<file path="src/rtl/dilated_tap_buffer_pkg.sv">
// Shared constants, sample type and FSM encoding for the dilated tap buffer.
package dilated_tap_buffer_pkg;
    localparam int unsigned W        = 16;
    localparam int unsigned D        = 8;
    localparam int unsigned NUM_TAPS = 4;
    localparam int unsigned SAMPLE_W = D * W;

    typedef logic signed [SAMPLE_W-1:0] sample_t;

    typedef enum logic [1:0] {
        ST_IDLE   = 2'd0,
        ST_GATHER = 2'd1,
        ST_EMIT   = 2'd2
    } state_t;

    // Distance in samples between tap j and the newest sample.
    function automatic int unsigned tap_lag(input int unsigned j, input int unsigned dil);
        return (NUM_TAPS - 1 - j) * dil;
    endfunction
endpackage

</file>
<file path="src/rtl/dilated_tap_buffer_if.sv">
// Sample-in / taps-out bundle between the producer and the tap buffer.
interface dilated_tap_buffer_if;
    import dilated_tap_buffer_pkg::*;

    sample_t packed_in;
    logic    in_v;
    logic    busy;
    sample_t packed_a0;
    sample_t packed_a1;
    sample_t packed_a2;
    sample_t packed_a3;
    logic    out_v;
    logic    overrun;

    modport master (
        output packed_in, in_v,
        input  busy, packed_a0, packed_a1, packed_a2, packed_a3, out_v, overrun
    );

    modport slave (
        input  packed_in, in_v,
        output busy, packed_a0, packed_a1, packed_a2, packed_a3, out_v, overrun
    );
endinterface

</file>
<file path="src/rtl/dilated_tap_buffer_circular_sample_buffer.sv">
// Circular sample store: one write port, four registered read ports with per-port zero force.
module circular_sample_buffer
    import dilated_tap_buffer_pkg::*;
#(
    parameter int unsigned DEPTH = 4,
    parameter int unsigned WIDTH = SAMPLE_W
) (
    input  logic                       clk,
    input  logic                       rst,
    input  logic                       we,
    input  logic [$clog2(DEPTH)-1:0]   waddr,
    input  logic [WIDTH-1:0]           wdata,
    input  logic                       re,
    input  logic [$clog2(DEPTH)-1:0]   raddr [NUM_TAPS],
    input  logic [NUM_TAPS-1:0]        zero,
    output logic [WIDTH-1:0]           rdata [NUM_TAPS]
);
    logic [WIDTH-1:0] mem_q   [DEPTH];
    logic [WIDTH-1:0] rdata_q [NUM_TAPS];
    logic [WIDTH-1:0] rdata_d [NUM_TAPS];

    // Storage is deliberately unreset so it can map onto distributed RAM.
    always_ff @(posedge clk) begin
        if (we) begin
            mem_q[waddr] <= wdata;
        end
    end

    always_comb begin
        rdata_d = rdata_q;
        if (re) begin
            for (int j = 0; j < int'(NUM_TAPS); j++) begin
                rdata_d[j] = zero[j] ? '0 : mem_q[raddr[j]];
            end
        end
    end

    always_ff @(posedge clk or posedge rst) begin
        if (rst) begin
            for (int j = 0; j < int'(NUM_TAPS); j++) begin
                rdata_q[j] <= '0;
            end
        end else begin
            rdata_q <= rdata_d;
        end
    end

    assign rdata = rdata_q;
endmodule

</file>
<file path="src/rtl/dilated_tap_buffer.sv">
// Streaming activation cache presenting four dilated time taps to conv1d.
// Optional causal zero padding during warm-up under `define TAP_ZERO_PAD_EN.
module dilated_tap_buffer
    import dilated_tap_buffer_pkg::*;
#(
    parameter int unsigned DILATION = 1
) (
    input  logic                 clk,
    input  logic                 rst,
    dilated_tap_buffer_if.slave  bus
);
    localparam int unsigned DEPTH = 3 * DILATION + 1;
    localparam int unsigned AW    = $clog2(DEPTH);
    localparam int unsigned CW    = $clog2(DEPTH + 1);

    state_t          state_q,    state_d;
    logic [AW-1:0]   wr_ptr_q,   wr_ptr_d;
    logic [CW-1:0]   fill_cnt_q, fill_cnt_d;
    logic            busy_q,     busy_d;
    logic            out_v_q,    out_v_d;
    logic            overrun_q,  overrun_d;

    logic                we;
    logic                re;
    logic                emit_ok;
    logic [AW-1:0]       raddr [NUM_TAPS];
    logic [NUM_TAPS-1:0] zero;
    logic [SAMPLE_W-1:0] rdata [NUM_TAPS];

    // Tap addresses: add DEPTH first so the modular subtraction never goes negative.
    always_comb begin
        for (int j = 0; j < int'(NUM_TAPS); j++) begin
            int unsigned lag;
            int unsigned sum;
            lag = tap_lag(32'(j), DILATION);
            sum = 32'(wr_ptr_q) + DEPTH - lag;
            if (sum >= DEPTH) begin
                sum = sum - DEPTH;
            end
            raddr[j] = AW'(sum);
`ifdef TAP_ZERO_PAD_EN
            zero[j] = (lag >= 32'(fill_cnt_q));
`else
            zero[j] = 1'b0;
`endif
        end
`ifdef TAP_ZERO_PAD_EN
        emit_ok = 1'b1;
`else
        emit_ok = (fill_cnt_q == CW'(DEPTH));
`endif
    end

    // Next-state and control.
    always_comb begin
        state_d    = state_q;
        wr_ptr_d   = wr_ptr_q;
        fill_cnt_d = fill_cnt_q;
        busy_d     = busy_q;
        out_v_d    = out_v_q;
        overrun_d  = overrun_q;
        we         = 1'b0;
        re         = 1'b0;

        case (state_q)
            ST_IDLE: begin
                if (bus.in_v) begin
                    we      = 1'b1;
                    busy_d  = 1'b1;
                    state_d = ST_GATHER;
                    if (fill_cnt_q != CW'(DEPTH)) begin
                        fill_cnt_d = fill_cnt_q + CW'(1);
                    end
                end
            end
            ST_GATHER: begin
                re       = emit_ok;
                out_v_d  = emit_ok;
                wr_ptr_d = (wr_ptr_q == AW'(DEPTH - 1)) ? '0 : wr_ptr_q + AW'(1);
                if (bus.in_v) begin
                    overrun_d = 1'b1;
                end
                state_d  = ST_EMIT;
            end
            ST_EMIT: begin
                out_v_d = 1'b0;
                busy_d  = 1'b0;
                state_d = ST_IDLE;
                // Back-to-back accept keeps throughput at one sample per two cycles.
                if (bus.in_v) begin
                    we      = 1'b1;
                    busy_d  = 1'b1;
                    state_d = ST_GATHER;
                    if (fill_cnt_q != CW'(DEPTH)) begin
                        fill_cnt_d = fill_cnt_q + CW'(1);
                    end
                end
            end
            default: begin
                state_d = ST_IDLE;
            end
        endcase
    end

    always_ff @(posedge clk or posedge rst) begin
        if (rst) begin
            state_q    <= ST_IDLE;
            wr_ptr_q   <= '0;
            fill_cnt_q <= '0;
            busy_q     <= 1'b0;
            out_v_q    <= 1'b0;
            overrun_q  <= 1'b0;
        end else begin
            state_q    <= state_d;
            wr_ptr_q   <= wr_ptr_d;
            fill_cnt_q <= fill_cnt_d;
            busy_q     <= busy_d;
            out_v_q    <= out_v_d;
            overrun_q  <= overrun_d;
        end
    end

    circular_sample_buffer #(
        .DEPTH (DEPTH),
        .WIDTH (SAMPLE_W)
    ) u_buf (
        .clk   (clk),
        .rst   (rst),
        .we    (we),
        .waddr (wr_ptr_q),
        .wdata (bus.packed_in),
        .re    (re),
        .raddr (raddr),
        .zero  (zero),
        .rdata (rdata)
    );

    assign bus.packed_a0 = rdata[0];
    assign bus.packed_a1 = rdata[1];
    assign bus.packed_a2 = rdata[2];
    assign bus.packed_a3 = rdata[3];
    assign bus.busy      = busy_q;
    assign bus.out_v     = out_v_q;
    assign bus.overrun   = overrun_q;
endmodule

</file>
<file path="src/flat_wrapper.sv">
// flat-port wrapper written by rule: the top's interface ports become plain ports
module dilated_tap_buffer_flat import dilated_tap_buffer_pkg::*;
#(
    parameter int unsigned DILATION = 1
)
  (clk, rst, bus_packed_in, bus_in_v, bus_busy, bus_packed_a0, bus_packed_a1, bus_packed_a2, bus_packed_a3, bus_out_v, bus_overrun);
  dilated_tap_buffer_if bus_i ();
  input  logic clk;
  input  logic rst;
  input wire logic [$bits(bus_i.packed_in)-1:0] bus_packed_in;
  input wire logic [$bits(bus_i.in_v)-1:0] bus_in_v;
  output wire logic [$bits(bus_i.busy)-1:0] bus_busy;
  output wire logic [$bits(bus_i.packed_a0)-1:0] bus_packed_a0;
  output wire logic [$bits(bus_i.packed_a1)-1:0] bus_packed_a1;
  output wire logic [$bits(bus_i.packed_a2)-1:0] bus_packed_a2;
  output wire logic [$bits(bus_i.packed_a3)-1:0] bus_packed_a3;
  output wire logic [$bits(bus_i.out_v)-1:0] bus_out_v;
  output wire logic [$bits(bus_i.overrun)-1:0] bus_overrun;
  assign bus_i.packed_in = bus_packed_in;
  assign bus_i.in_v = bus_in_v;
  assign bus_busy = bus_i.busy;
  assign bus_packed_a0 = bus_i.packed_a0;
  assign bus_packed_a1 = bus_i.packed_a1;
  assign bus_packed_a2 = bus_i.packed_a2;
  assign bus_packed_a3 = bus_i.packed_a3;
  assign bus_out_v = bus_i.out_v;
  assign bus_overrun = bus_i.overrun;
  dilated_tap_buffer #(.DILATION(DILATION)) u_core (.clk(clk), .rst(rst), .bus(bus_i));
endmodule
</file>
<file path="config.mk">
export PLATFORM = asap7
export DESIGN_NAME = dilated_tap_buffer_flat
export DESIGN_NICKNAME = d
export VERILOG_FILES = /design/src/rtl/dilated_tap_buffer_pkg.sv /design/src/rtl/dilated_tap_buffer_if.sv /design/src/rtl/dilated_tap_buffer_circular_sample_buffer.sv /design/src/rtl/dilated_tap_buffer.sv /design/src/flat_wrapper.sv
export SDC_FILE = /design/constraint.sdc
export NUM_CORES = 2
export LEC_CHECK = 0
export BUFFER_PORTS_ARGS = -buffer_cell BUFx2_ASAP7_75t_R
export CORE_UTILIZATION = 54
export CORNER = WC
export DETAILED_ROUTE_END_ITERATION = 10
export GPL_TIMING_DRIVEN = 0
export PLACE_DENSITY_LB_ADDON = 0.2
export REMOVE_ABC_BUFFERS = 1
export SLEW_MARGIN = 15
export SYNTH_ARGS = -nofsm -noshare
export SYNTH_HDL_FRONTEND = slang
export SYNTH_SLANG_ARGS = --single-unit
</file>
<file path="constraint.sdc">
# times in ps, capacitances in fF
create_clock -name clk -period 3280 [get_ports clk]
set_clock_uncertainty 5 [all_clocks]
set_input_delay 656 -clock clk [delete_from_list [all_inputs] [get_ports clk]]
set_output_delay 656 -clock clk [all_outputs]
set_load 5 [all_outputs]
</file>
==> reports/metrics.cfg <==
[floorplanning]
die-area_um2=1630
fp.dieH_um=40.4
io_pins=646
floorplan.initialDensity_pct=54.6
die_w_um=40.4
core_area_um2=1460
rows=141

[synthesis]
yosysTopAreaCellShare_pct=24.8
postSynthAreaPerCell_um2=0.129
synth_area_um2=797
synth_top_area_cell=DFFASRHQNx1
synth_seq_area_share_pct=43.6
synthDistinctLibCells=23
synthCells=6160
synth.top_cells.by_area=DFFASRHQNx1, DFFHQNx1, NAND2x1, OA21x2, AO21x1
synth_warnings=1
synth-seq-cells=1034

[min_path]
hold_class=flip-flop to flip-flop
holdPathStages=1

[drt]
wirelength_um=16600
route.detailed.drc=0
drt_iter0_markers=1068
ant_nets=0
wl_per_cell_um=2.16
drtPass1Iterations=5
via_per_inst=7.21
vias=55282

[placed_design]
dp_hpwl_um=12800
portBuffers=645
place_inst=7562
pre_cts_ws_ps=2070
gp_congestion=0.549

[grt]
grt_pass1_wl_um=25900
grt_pass1_vias=50623
m2_usage_pct=27.1
grt-busiest-layer=M2
use_m4_pct=3.72
gr-total-overflow=0
grt_use_m3_pct=24.8
grt_usage_pct=12.0
grt_start_max_net_pins=49

[critical_path]
r2r_slack_ps=2440
max_stage_delay_ps=99
path_max_fanout=15
end_kind=flip-flop
crit_chain=BUFx2 -> NAND2x1 -> OR3x2 -> BUFx10 -> BUFx10 -> BUFx10 -> BUFx10 -> BUFx12 -> BUFx6f -> NAND2x1 -> OA21x2
worstPathRequired_ps=3401
cp.arrival_ps=1179
critPathTopFamily=buffers and inverters
crit_type=primary input to flip-flop
reg2reg_depth=13
cpMostUsedCell=BUFx10
path_depth=11
cp_num_buf_inv=7
crit_slowest_cell=OR3x2
setup.worst_path.start_class=primary input

[sta]
rsz0062_at_grt=false
slew_headroom_pct=65.3
fin_ws_ps=2222
fin_crit_ps=1058
finalCritPeriodShare_pct=32.3
final_hold_viol_count=0
final-setup-viol-count=0
slew_violations=0
worstMarginPinSlew_ps=111
fmax_mhz=945
fin_setup_tns_ps=0

[pwr]
p_int_mw=1.25
pwr-share-seq_pct=32.7
powerDensity_nw_per_um2=2200
p_total_mw=2.04
max-vdd-ir-drop_uv=1070
clock_power_share_pct=11.0
switching_share_pct=38.1
power.switching_mw=0.776
leakage_nw=9820
p_comb_share_pct=56.2

[clock_network]
clk_latency_ps=162
cts.clk_slew.worst_paths_ps=29
cts_setup_buffers=0
cts_root_buffer=BUFx8
clockBufferDepth=3
tritoncts=built
cts_resized=0
cts.sinks=1034
holdBufCountCts=0
cts_made_buffers=58
htreeDepth=2

[cells_and_area]
fin_util_pct=63.4
area_growth_pct=16.1
nets=7400
final_cell_mix=NAND2x1, INVx1, AO21x1, OA21x2, BUFx2
final_common_cell=NAND2x1
fillers=7712
final_cell_count_no_fill=7671
drive_gt1_share_pct=36.5
antenna_cells=0

[run_status]
outcome=finished clean

[job]
maxCapViolations=0

==> through the flow <==
| stage | hold slack, ps | instance area (um2) |
|---|---|---|
| after floorplan | 74.8 | 776 |
| after global placement | 77.9 | 833 |
| after detailed placement | 79.8 | 899 |
| after CTS | 81.0 | 925 |
| after global routing | 82.2 | 925 |
| final | 80.0 | 925 |
==> sequential cells by signal, summed over array words and instances, names as in the netlist <==
signal,cells
u_core.bus.busy,1
u_core.fill_cnt_q,3
u_core.state_q,2
u_core.u_buf.rdata,512
u_core.u_buf.mem_q,512
u_core.wr_ptr_q,2
u_core.bus.out_v,1
u_core.bus.overrun,1
==> routing by layer <==
| layer | up-vias | wire length [um] |
|---|---|---|
| M5 | 0 | 681 |
| M7 | - | 0 |
| M6 | 0 | 0 |
| M2 | 30419 | 5950 |
| M3 | 2612 | 8090 |
| M4 | 459 | 1830 |
| M1 | 21792 | - |
==> power groups by stage <==
stage	sequential, mW	clock [mW]	combinational [mW]
after detailed placement	0.675	0	1.15
after global placement	0.748	0	1.50
after CTS	0.668	0.227	1.15
after global routing	0.678	0.236	1.20
after floorplan	0.715	0	1.32
final	0.667	0.225	1.15
==> cells by family after synthesis <==
family | share of synthesized area [%]
buffers and inverters | 9.74
AOI/OAI and AO/OA | 29.6
and+or+nand+nor | 17.0
other | 0.00549
xor gates and xnor gates | 0.0805
DFF | 43.6
==> layout make-up <==
type | count | area (um2) | area share [%]
timing repair buffer | 1013 | 113 | 12.2
multi-input combinational | 3861 | 372 | 40.2
clock buffer | 90 | 23.6 | 2.55
clock inverter | 19 | 1.85 | 0.200
tie | 522 | 22.8 | 2.47
sequential | 1034 | 347 | 37.5
tap | 353 | 10.3 | 1.11
inverter | 779 | 34.2 | 3.70
==> worst paths after layout <==
kind / from / endpoint
hold reg to reg: u_core.bus.out_v / u_core.bus.out_v
setup / recovery: bus_in_v / u_core.u_buf.mem_q[3][103]
setup reg to reg: u_core.state_q[0] / u_core.u_buf.rdata[397]
hold / removal: u_core.bus.out_v / u_core.bus.out_v
min in group asynchronous: rst / u_core.u_buf.rdata[217]
max in group asynchronous: rst / u_core.u_buf.rdata[379]
==> Yosys cell counts <==
master / count
BUFx2: 342
DFFHQNx1: 512
OA211x2: 513
BUFx3: 107
NOR2x1: 256
XOR2x2: 2
NAND2x1: 1026
AND2x2: 258
OR5x1: 1
XNOR2x2: 2
OAI21x1: 1
BUFx4f: 1
DFFASRHQNx1: 522
AO21x1: 772
TIEHIx1: 1
OA21x2: 768
AND4x1: 2
AND3x1: 1
AOI21x1: 256
BUFx12f: 34
BUFx6f: 1
INVx1: 779
OR3x1: 3
No activity file was read; power rests on OpenSTA's default activity.
